$ cat src/rtl/lab4_freq_meter.sv
// Gated frequency meter: counts synchronized rising edges of sig_in over a fixed window of
// GATE_CYCLES f_crys cycles and publishes the saturating count with a one-cycle valid pulse.
module lab4_freq_meter #(
  parameter int unsigned GATE_CYCLES = 100000000,
  parameter int unsigned CNT_W       = 16
) (
  input  logic             f_crys,
  input  logic             rst,
  input  logic             en,
  input  logic             sig_in,
  output logic [CNT_W-1:0] freq,
  output logic             valid,
  output logic             ovf,
  output logic             busy
);

  localparam int unsigned TimerW = (GATE_CYCLES > 1) ? $clog2(GATE_CYCLES) : 1;
  localparam logic [TimerW-1:0] TimerLast = TimerW'(GATE_CYCLES - 1);
  localparam logic [CNT_W-1:0] CntMax = '1;

  typedef enum logic [1:0] {
    StIdle,
    StGate,
    StLatch
  } state_e;

  state_e             state_q, state_d;
  logic [TimerW-1:0]  timer_q, timer_d;
  logic [CNT_W-1:0]   cnt_q, cnt_d;
  logic               flag_q, flag_d;
  logic [CNT_W-1:0]   freq_q, freq_d;
  logic               ovf_q, ovf_d;
  logic               valid_q, valid_d;
  logic               s1_q, s2_q, s3_q;
  logic               edge_det;

  // Two-flop synchronizer plus one delay flop for rising-edge detection.
  always_ff @(posedge f_crys or posedge rst) begin
    if (rst) begin
      s1_q <= 1'b0;
      s2_q <= 1'b0;
      s3_q <= 1'b0;
    end else begin
      s1_q <= sig_in;
      s2_q <= s1_q;
      s3_q <= s2_q;
    end
  end

  assign edge_det = s2_q & ~s3_q;

  always_comb begin
    state_d = state_q;
    timer_d = timer_q;
    cnt_d   = cnt_q;
    flag_d  = flag_q;
    freq_d  = freq_q;
    ovf_d   = ovf_q;
    valid_d = 1'b0;
    unique case (state_q)
      StIdle: begin
        timer_d = '0;
        cnt_d   = '0;
        flag_d  = 1'b0;
        if (en) begin
          state_d = StGate;
        end
      end
      StGate: begin
        if (!en) begin
          // Abort: discard the window, published results stay untouched.
          state_d = StIdle;
          timer_d = '0;
          cnt_d   = '0;
          flag_d  = 1'b0;
        end else begin
          if (edge_det) begin
            if (cnt_q == CntMax) begin
              flag_d = 1'b1;
            end else begin
              cnt_d = cnt_q + 1'b1;
            end
          end
          if (timer_q == TimerLast) begin
            // Results are registered on entry so they are visible alongside valid in LATCH.
            state_d = StLatch;
            timer_d = '0;
            freq_d  = cnt_d;
            ovf_d   = flag_d;
            valid_d = 1'b1;
          end else begin
            timer_d = timer_q + 1'b1;
          end
        end
      end
      StLatch: begin
        // Dead cycle: edges seen here are dropped.
        timer_d = '0;
        cnt_d   = '0;
        flag_d  = 1'b0;
        state_d = en ? StGate : StIdle;
      end
      default: begin
        state_d = StIdle;
        timer_d = '0;
        cnt_d   = '0;
        flag_d  = 1'b0;
      end
    endcase
  end

  always_ff @(posedge f_crys or posedge rst) begin
    if (rst) begin
      state_q <= StIdle;
      timer_q <= '0;
      cnt_q   <= '0;
      flag_q  <= 1'b0;
      freq_q  <= '0;
      ovf_q   <= 1'b0;
      valid_q <= 1'b0;
    end else begin
      state_q <= state_d;
      timer_q <= timer_d;
      cnt_q   <= cnt_d;
      flag_q  <= flag_d;
      freq_q  <= freq_d;
      ovf_q   <= ovf_d;
      valid_q <= valid_d;
    end
  end

  assign freq  = freq_q;
  assign ovf   = ovf_q;
  assign valid = valid_q;
  assign busy  = (state_q != StIdle);

endmodule

$ cat config.mk
export PLATFORM = ihp-sg13g2
export DESIGN_NAME = lab4_freq_meter
export DESIGN_NICKNAME = d
export VERILOG_FILES = /design/src/rtl/lab4_freq_meter.sv
export SDC_FILE = /design/constraint.sdc
export NUM_CORES = 1
export LEC_CHECK = 0
export BUFFER_PORTS_ARGS = -buffer_cell sg13g2_buf_2
export CORE_MARGIN = 20
export CORE_UTILIZATION = 53
export DETAILED_ROUTE_END_ITERATION = 10
export GPL_TIMING_DRIVEN = 0
export HOLD_SLACK_MARGIN = 0.03
export PLACE_DENSITY = 0.77
export SLEW_MARGIN = 30
export SYNTH_ARGS = -nofsm -noshare
export SYNTH_HDL_FRONTEND = slang
export SYNTH_SLANG_ARGS = --single-unit
$ cat constraint.sdc
create_clock -name f_crys -period 1.4 [get_ports f_crys]
set_input_delay 0.14 -clock f_crys [delete_from_list [all_inputs] [get_ports f_crys]]
set_output_delay 0.14 -clock f_crys [all_outputs]
set_load 0.1 [all_outputs]
==> impl_metrics.json, run 1 <==
{
  "fin_area_um2": 6980,
  "numCtsBuffers": 17,
  "grt_usage_pct": 6.95,
  "dr.pass1.iters": 5,
  "via_count": 2533,
  "grt_pass1_vias": 2462,
  "post-route-util_pct": 68.8,
  "metal2Wirelength_mm": 5.79,
  "cts_root_buffer": "buf_4",
  "cp_max_fo": 8,
  "synth_cell_types": 29,
  "synthMuxAreaShare_pct": 1.59,
  "powerDensity_nw_per_um2": 595,
  "clkTransAtPathRegs_ns": 0.03,
  "grt_pass1_wl_mm": 15.6,
  "grt_overflow": 0,
  "port_buffers": 22,
  "path_class": "flop to flop",
  "cp-end-kind": "flop",
  "cp.required_ns": 1.61,
  "ir_drop_mv": 6.36,
  "yosysTopAreaCell": "dfrbpq_1",
  "hp-class": "flop to flop",
  "yosysSeqAreaShare_pct": 57.4,
  "areaGrowthSynthToFinish_pct": 22.2,
  "syn_area_um2": 5710,
  "wire_per_inst_um": 24.7,
  "layout_commonest_cell": "dfrbpq_1",
  "synth_warnings": 1,
  "cts_tree": "built",
  "synthFlopType": "dfrbpq_1",
  "p_seq_share_pct": 62.9,
  "core_um2": 10100,
  "synth_fp_nets": 322,
  "place_congestion": 0.463,
  "dp_hpwl_mm": 6.91,
  "rsz0062_at_grt": "yes",
  "clkPwrFrac_pct": 34.4,
  "clk_latency_ns": 0.33,
  "synth-compound-area-share_pct": 5.14,
  "path_buf_inv": 3,
  "synth_area_leaders": "dfrbpq_1 (57%), nor2_1 (7.0%), xor2_1 (5.3%)",
  "num-fill-cells": 450,
  "taps": 0,
  "swShare_pct": 15.2,
  "cts_buffer_depth": 2,
  "total_power_uw": 4150,
  "wirelength_mm": 10.4,
  "cp-start-kind": "flop",
  "max_slew_margin_pct": 88.4,
  "crit_arrival_ns": 1.56,
  "route.antenna.remaining_nets": 0,
  "antenna_found_initial": 0,
  "drv_fanout": 1,
  "start_util_pct": 56.3,
  "n_antenna_cell": 0,
  "timing.fmax_mhz": 737,
  "route.metal3.wl_mm": 4.15,
  "synthCells": 318,
  "fin_crit_ns": 1.36,
  "drv_slew": 0,
  "synth_area_per_cell_um2": 18.0,
  "p_leak_uw": 0.243,
  "crit_path_cell_trace": "and4_2 -> and4_1 -> nand4_1 -> buf_4 -> buf_1 -> buf_4 -> nand2_1 -> o21ai_1",
  "setup_viol_count_final": 0,
  "cp_top_family": "simple AND/OR/NAND/NOR gates",
  "route.detailed.drc": 0,
  "drt_iter0_drc": 215,
  "nets": 412,
  "synth-simple-area-share_pct": 25.1,
  "cpPeakStageDelay_ns": 0.23,
  "crit_top_cell": "buf_4",
  "io_pins": 23,
  "num_rows": 26,
  "synthXorXnorAreaFrac_pct": 7.62,
  "p_comb_share_pct": 2.7,
  "final_hold_viol_count": 0,
  "worst_pin_slew_ns": 0.290,
  "switching_power_uw": 631,
  "tns_ns": 0,
  "period_share_pct": 97.0,
  "p_int_uw": 3520,
  "die_h_um": 144,
  "vias_per_cell": 6.05,
  "die_area_um2": 20700,
  "htreeDepth": 4,
  "die_width_um": 144,
  "yosysTopAreaCellShare_pct": 57.4,
  "status": "complete, but fails checks",
  "clock_sinks": 67,
  "metal4_length_um": 417,
  "postPlaceCellArea_um2": 6050,
  "drive_above_1_share_pct": 19.3,
  "grt_start_max_net_pins": 17,
  "clock_skew_ns": 0.00485,
  "cpMaxStageDelayCell": "and4_2",
  "synth_comb_area_leader": "simple AND/OR/NAND/NOR gates",
  "ys_ff_latch": 67,
  "violations": "max-fanout violations",
  "cap_violations": 0,
  "final_cell_mix": "dfrbpq_1 (56), nor2_1 (54), buf_1 (42)"
}
## flip-flops by register name, summed over array words and instances, names as in the netlist
| signal | flops |
|---|---|
| state_q | 2 |
| timer_q | 27 |
| cnt_q | 16 |
| flag_q | 1 |
| freq | 16 |
| valid | 1 |
| ovf | 1 |
| s3_q | 1 |
| s2_q | 1 |
| s1_q | 1 |
## cells in the mapped netlist, types with 2 or more instances
cell,number
dfrbpq_1,67
nor2_1,55
nand2_1,35
xor2_1,21
o21ai_1,18
nand3_1,14
nand4_1,14
inv_1,11
xnor2_1,9
a21oi_1,7
and2_1,7
buf_1,7
nor4_1,7
and4_1,5
buf_2,5
mux2_1,5
nor2b_1,5
nand2b_1,4
nor3_1,4
a21o_1,3
nor4_2,3
a221oi_1,2
nand3b_1,2
or2_1,2
or3_1,2
## final timing paths
path	slack, ns	cells after the start	startpoint	end
min in group asynchronous	0.30	4	rst	timer_q[8]
hold reg to reg	0.19	0	s1_q	s2_q
max in group asynchronous	0.46	6	rst	cnt_q[8]
hold / removal	0.19	0	s1_q	s2_q
setup reg to reg	0.04	8	timer_q[16]	freq[13]
setup / recovery	0.04	8	timer_q[16]	freq[13]
## kinds of logic after synthesis
| family | count (synthesis) |
|---|---|
| simple gates | 162 |
| flops | 67 |
| compound gates | 30 |
| xor+xnor | 30 |
| buf+inv | 24 |
| mux | 5 |
## routing by layer
metal / vias up / track usage [%] / part of all wire (%)
Metal3: 67 / 10.2 / 40
Metal1: 1317 / - / -
Metal5: - / 0 / 0
Metal2: 1149 / 18.7 / 56
Metal4: 0 / 0 / 4.0
## power groups by stage
stage	Clock, µW	Sequential (µW)	Combinational, µW
after detailed placement	0	2630	108
after CTS	1450	2610	113
after global placement	0	2640	90.2
after global routing	1530	2610	126
final	1430	2610	114
after floorplan	0	2630	65.1
## timing repair
item | in CTS | in global routing
hold endpoints to repair | 2 | 0
setup buffers | 11 | 17
resized for setup | 9 | 33
hold buffers | 2 | 0
pin swaps | 6 | 19
endpoints found under the setup margin | 28 | 29
## final cells by class
class,instances,area [µm²],share of cell area (%)
multi-input cells,227,2300,32.9
clock inverters,13,70.8,1.01
flip-flops and latches,67,3300,47.3
repair buffers,71,677,9.70
clock buffers,17,392,5.61
plain buffers,13,178,2.55
inverters,11,63.5,0.910
## worst reg2reg max path, stage by stage (launching register included)
cell and delay [ns]:
dfrbpq_1 0.22, and4_2 0.23, and4_1 0.18, nand4_1 0.15, buf_4 0.13, buf_1 0.11
buf_4 0.12, nand2_1 0.05, o21ai_1 0.05
## through the flow
| step | setup slack [ns] | cells | hold WS [ns] |
|---|---|---|---|
| after floorplan | 0.141 | 318 | 0.172 |
| after global placement | -0.0408 | 340 | 0.186 |
| after detailed placement | -0.180 | 359 | 0.184 |
| after CTS | 0.000738 | 402 | 0.194 |
| after global routing | -0.0566 | 419 | 0.199 |
| final | 0.0422 | 419 | 0.194 |
Power figures use the tool's default switching activity.
==> run 2, diff against run 1 <==
- ABC_AREA: not set -> 1
- PLACE_DENSITY: 0.77 -> 0.76
==> run 2 against run 1 <==
- the run ends with max-fanout violations, negative setup slack unresolved
- total power rose by 1.1%
- global-route usage rose by 0.23 points
- synthesized cell count rose by 6.3%
- wire length rose by 11%
- final area rose by 6.1%
- setup slack got worse by 0.30 ns
- clock power barely moved
- combinational power rose by 25%
==> impl_metrics.json, run 2 <==
{
  "areaGrowthSynthToFinish_pct": 35.5,
  "tns_ns": -3.16,
  "route.antenna.remaining_nets": 0,
  "drv_fanout": 1,
  "core_um2": 9950,
  "timing.fmax_mhz": 603,
  "hp-class": "input pin to flop",
  "grt_pass1_wl_mm": 16.0,
  "grt_overflow": 0,
  "fin_ws_ns": -0.257,
  "nets": 466,
  "grt_start_max_net_pins": 17,
  "min_path_cells": 5,
  "worst_pin_slew_ns": 0.244,
  "drive_above_1_share_pct": 31.7,
  "violations": "max-fanout violations, negative setup slack",
  "cts_buffer_depth": 2,
  "clk_latency_ns": 0.33,
  "setup_viol_count_final": 36,
  "antenna_found_initial": 0,
  "num-fill-cells": 343,
  "p_leak_uw": 0.229,
  "cpPeakStageDelay_ns": 0.22,
  "ys_ff_latch": 67,
  "worstReg2RegStart": "timer_q[2]",
  "cpMaxStageDelayCell": "dfrbpq_2",
  "numCtsBuffers": 17,
  "synthCells": 338,
  "wirelength_mm": 11.5,
  "synth_warnings": 1,
  "rsz0062_at_grt": "yes",
  "cts_tree": "built",
  "clock_sinks": 67,
  "rr_endpoint": "timer_q[22]",
  "die_area_um2": 20000,
  "cap_violations": 0,
  "synth_area_leaders": "dfrbpq_1 (60%), nor2_1 (9.2%), nand2_1 (5.7%)",
  "yosys-top-cells-count": "nor2_1 (69), dfrbpq_1 (67), inv_1 (43), nand2_1 (43), nor3_1 (26)",
  "drt_iter0_drc": 346,
  "crit_top_cell": "nor3_2",
  "max_slew_margin_pct": 90.3,
  "yosysTopAreaCell": "dfrbpq_1",
  "fin_crit_ns": 1.66,
  "dp_hpwl_mm": 6.63,
  "via_count": 2863,
  "route.detailed.drc": 0,
  "io_pins": 23,
  "cp-start-kind": "flop",
  "synthFlopType": "dfrbpq_1",
  "status": "complete, but fails checks",
  "cts_root_buffer": "buf_4",
  "start_util_pct": 54.9,
  "cp-end-kind": "flop",
  "place_congestion": 0.453,
  "reg2reg_slack_ns": -0.26,
  "htreeDepth": 4,
  "synth_fp_nets": 342,
  "period_share_pct": 118,
  "wire_per_inst_um": 24.3,
  "vias_per_cell": 6.05,
  "clkTransAtPathRegs_ns": 0.03,
  "powerDensity_nw_per_um2": 567,
  "dr.pass1.iters": 4,
  "die_width_um": 142,
  "port_buffers": 22,
  "syn_area_um2": 5470,
  "cp.required_ns": 1.62,
  "layout_commonest_cell": "buf_1",
  "yosysTopAreaCellShare_pct": 60.0,
  "clock_skew_ns": 0.00622,
  "regMostFlops": "timer_q",
  "cp_max_fo": 3,
  "crit_path_cell_trace": "inv_8 -> nor3_2 -> nand4_1 -> nor3_2 -> nand3_1 -> nor3_2 -> nand3_1 -> buf_2 -> nor3_2 -> nand2_2 -> nor2b_1",
  "num_rows": 26,
  "final_cell_mix": "buf_1 (67), dfrbpq_1 (59), nor2_1 (50)",
  "dp_cells": 379,
  "hold_end": "timer_q[9]",
  "final_cells": 473,
  "largest_register_ffs": 27,
  "final_hold_viol_count": 0,
  "grt_usage_pct": 7.19,
  "synth_cell_types": 23,
  "die_h_um": 142,
  "ir_drop_mv": 4.81,
  "place_ws_ns": -0.560,
  "total_power_uw": 4200,
  "n_antenna_cell": 0,
  "min_from": "en",
  "reg2reg_depth": 11,
  "synth.most_common_cell": "nor2_1",
  "drv_slew": 0,
  "grt_pass1_vias": 2645,
  "yosysSeqAreaShare_pct": 60.0,
  "path_class": "flop to flop",
  "synth_area_per_cell_um2": 16.2,
  "taps": 0,
  "crit_arrival_ns": 1.87
}
-- run 2: worst max path at each step --
stage | cells after the start | start | endpoint | slack [ns]
global route | 11 | timer_q[6] | timer_q[22] | -0.36
CTS | 11 | timer_q[1] | timer_q[22] | -0.27
floorplan | 11 | timer_q[2] | timer_q[26] | -0.25
global placement | 11 | timer_q[1] | timer_q[26] | -0.49
finish | 11 | timer_q[2] | timer_q[22] | -0.26
detailed placement | 11 | timer_q[1] | timer_q[26] | -0.56
-- run 2: final cells by class --
class                           count  area (µm²)  share of cell area (%)
Sequential cell                    67        3300                    44.5
Clock buffer                       17         392                    5.29
Multi-Input combinational cell    219        2160                    29.2
Timing Repair Buffer              105        1070                    14.4
Clock inverter                     13        70.8                   0.955
Buffer                              8         147                    1.98
Inverter                           44         272                    3.67
-- run 2: kinds of logic after synthesis --
family,count (synthesis),synth area share [%]
compound gates,39,6.60
xor+xnor,2,0.531
buf+inv,52,5.68
flops,67,60.0
simple gates,178,27.1
-- run 2: layer usage --
layer	track usage (%)	vias to the layer above	wire length, µm
Metal5	0	-	29
Metal4	0.237	5	1000
Metal3	9.88	159	4260
Metal2	19.9	1289	6220
Metal1	-	1410	-
-- run 2: worst max-delay path, delay by kind of cell (launching register included) --
kind | cells | cell delay, ns
and+or+nand+nor | 9 | 1.16
DFF | 1 | 0.22
buffers and inverters | 2 | 0.17
-- run 2: timing repair --
action / in CTS / in global routing
setup buffers: 63 / 37
endpoints found under the hold margin: 2 / 0
endpoints found under the setup margin: 50 / 54
hold buffers: 2 / 0
resized for setup: 32 / 90
pin swaps: 17 / 34
-- run 2: power by group --
group / internal (µW) / total, µW / switching (µW)
Clock: 887 / 1450 / 562
Combinational: 48.4 / 142 / 93.7
Sequential: 2600 / 2610 / 4.89
Total: 3540 / 4200 / 661
-- run 2: through the flow --
step                hold WS [ns]  cell area, µm²  utilization [%]
finish                     0.102            7410             74.4
global route               0.102            7410             74.4
CTS                       0.0986            6770             68.0
detailed placement         0.187            5820             58.4
global placement           0.184            5680             57.1
floorplan                  0.172            5480                -
==> run 3, diff against run 2 <==
- CORE_UTILIZATION: 53 -> 59
- PLACE_DENSITY: 0.76 -> 0.81
- clock period: 1.4 -> 1.61 ns (I/O delays scaled with it)
==> run 3 against run 2 <==
- the run still ends with max-fanout violations, negative setup slack unresolved
- core utilization rose by 2.7 points
- sequential share of layout area is 4.5 points higher
- maximum frequency increased by 0.17%
==> impl_metrics.json, run 3 (synthesis gave the netlist of run 2 again) <==
{
  "cpMaxStageDelayCell": "dfrbpq_1",
  "htreeDepth": 4,
  "post-route-util_pct": 77.1,
  "worst_pin_slew_ns": 0.306,
  "fin_ws_ns": -0.0443,
  "drt_iter0_drc": 201,
  "reg2reg_depth": 12,
  "grt_pass1_vias": 2606,
  "wirelength_mm": 10.0,
  "clk_latency_ns": 0.33,
  "drive_above_1_share_pct": 21.8,
  "reg2reg_slack_ns": -0.04,
  "route.metal3.wl_mm": 3.83,
  "max_slew_margin_pct": 87.8,
  "grt_start_max_net_pins": 17,
  "powerDensity_nw_per_um2": 539,
  "drv_fanout": 1,
  "grt_usage_pct": 7.76,
  "setup_viol_count_final": 3,
  "hp-class": "flop to flop",
  "grt_overflow": 0,
  "die_h_um": 136,
  "cts_buffer_depth": 2,
  "worstReg2RegStart": "timer_q[7]",
  "rsz0062_at_grt": "yes",
  "cp-end-kind": "flop",
  "cp_max_fo": 4,
  "start_util_pct": 62.8,
  "dr.pass1.iters": 4,
  "crit_arrival_ns": 1.86,
  "min_from": "s1_q",
  "p_leak_uw": 0.168,
  "cp.required_ns": 1.82,
  "cap_violations": 0,
  "areaGrowthSynthToFinish_pct": 22.8,
  "fin_area_um2": 6710,
  "regMostFlops": "timer_q",
  "metal2Wirelength_mm": 5.55,
  "fin_crit_ns": 1.65,
  "rr_endpoint": "timer_q[26]",
  "crit_path_cell_trace": "nand2_1 -> nor2_2 -> nand4_1 -> nor3_2 -> nand3_1 -> nor3_2 -> nand3_1 -> buf_2 -> nor3_2 -> nand2_2 -> nand2_2 -> nor2b_2",
  "crit_top_cell": "nor3_2",
  "dp_hpwl_mm": 6.80,
  "numCtsBuffers": 17,
  "via_count": 2676,
  "cpPeakStageDelay_ns": 0.20,
  "period_share_pct": 103,
  "ir_drop_mv": 4.05,
  "antenna_found_initial": 0,
  "total_power_uw": 3620,
  "io_pins": 23,
  "route.antenna.remaining_nets": 0,
  "drv_slew": 0,
  "clock_skew_ns": 0.00411,
  "final_cell_mix": "dfrbpq_1 (63), nor2_1 (59), inv_1 (52)",
  "cp-start-kind": "flop",
  "path_class": "flop to flop",
  "die_area_um2": 18600,
  "grt_pass1_wl_mm": 15.9,
  "clock_sinks": 67,
  "taps": 0,
  "timing.fmax_mhz": 604,
  "nets": 433,
  "final_hold_viol_count": 0,
  "port_buffers": 22,
  "postPlaceCellArea_um2": 5810,
  "status": "complete, but fails checks",
  "n_antenna_cell": 0,
  "cts_tree": "built",
  "min_path_cells": 0,
  "route.detailed.drc": 0,
  "wire_per_inst_um": 22.8,
  "layout_commonest_cell": "dfrbpq_1",
  "cts_root_buffer": "buf_4",
  "place_congestion": 0.469,
  "violations": "max-fanout violations, negative setup slack",
  "cp_top_family": "simple AND/OR/NAND/NOR gates",
  "vias_per_cell": 6.08,
  "metal4_length_um": 630,
  "hold_end": "s2_q",
  "clkTransAtPathRegs_ns": 0.03,
  "die_width_um": 136,
  "tns_ns": -0.121,
  "path_buf_inv": 1,
  "largest_register_ffs": 27,
  "core_um2": 8710,
  "num_rows": 24
}
## run 3: changes by cell type in the layout (fill, tap and decap cells not counted), moves of 6 or more
| cell | before | now |
|---|---|---|
| buf_1 | 67 | 45 |
| buf_8 | 26 | 16 |
| inv_1 | 45 | 52 |
| inv_2 | 11 | 3 |
| nand2_1 | 26 | 39 |
| nand2_2 | 20 | 7 |
| nor2_1 | 50 | 59 |
| nor2_2 | 19 | 10 |
| nor3_1 | 13 | 19 |
| nor3_2 | 18 | 12 |
## run 3: where the power goes
| part | internal (µW) | total (µW) | switching, µW |
|---|---|---|---|
| clock network | 771 | 1250 | 477 |
| logic | 26.0 | 102 | 75.7 |
| registers | 2260 | 2270 | 4.63 |
| total | 3060 | 3620 | 557 |
## run 3: metrics by stage
step                      std cells  worst slack [ns]  hold WS [ns]
after floorplan                 338           -0.0734         0.184
after global placement          360            -0.356         0.185
after detailed placement        380            -0.370         0.188
after CTS                       433           -0.0452         0.198
after global routing            440            -0.160         0.202
final                           440           -0.0443         0.196
## run 3: how the worst max path moves through the flow
stage	from	endpoint	cells after the start
2_1_floorplan	timer_q[2]	timer_q[26]	11
3_3_place_gp	rst	freq[11]	2
3_5_place_dp	timer_q[2]	timer_q[26]	11
4_1_cts	timer_q[0]	timer_q[26]	12
5_1_grt	timer_q[0]	timer_q[26]	12
6_report	timer_q[7]	timer_q[26]	12
## run 3: area by class of cell
type | instances | area [µm²]
Multi-Input combinational cell | 219 | 2010
Clock inverter | 13 | 70.8
Clock buffer | 17 | 392
Inverter | 44 | 263
Buffer | 8 | 68.9
Fill cell | 357 | 2000
Timing Repair Buffer | 72 | 617
Sequential cell | 67 | 3290
## run 3: routing by layer
metal / share of wire, % / vias to the layer above / GRT usage [%]
Metal1: - / 1332 / -
Metal2: 55 / 1223 / 21.2
Metal3: 38 / 121 / 10.9
Metal4: 6.3 / 0 / 0.258
Metal5: 0 / - / 0
## run 3: timing repair
item	CTS	global route
setup buffers	21	13
hold endpoints to repair	2	0
setup endpoints to repair	29	47
resized for setup	17	36
pin swaps	12	19
gates cloned	0	0
hold buffers	2	0
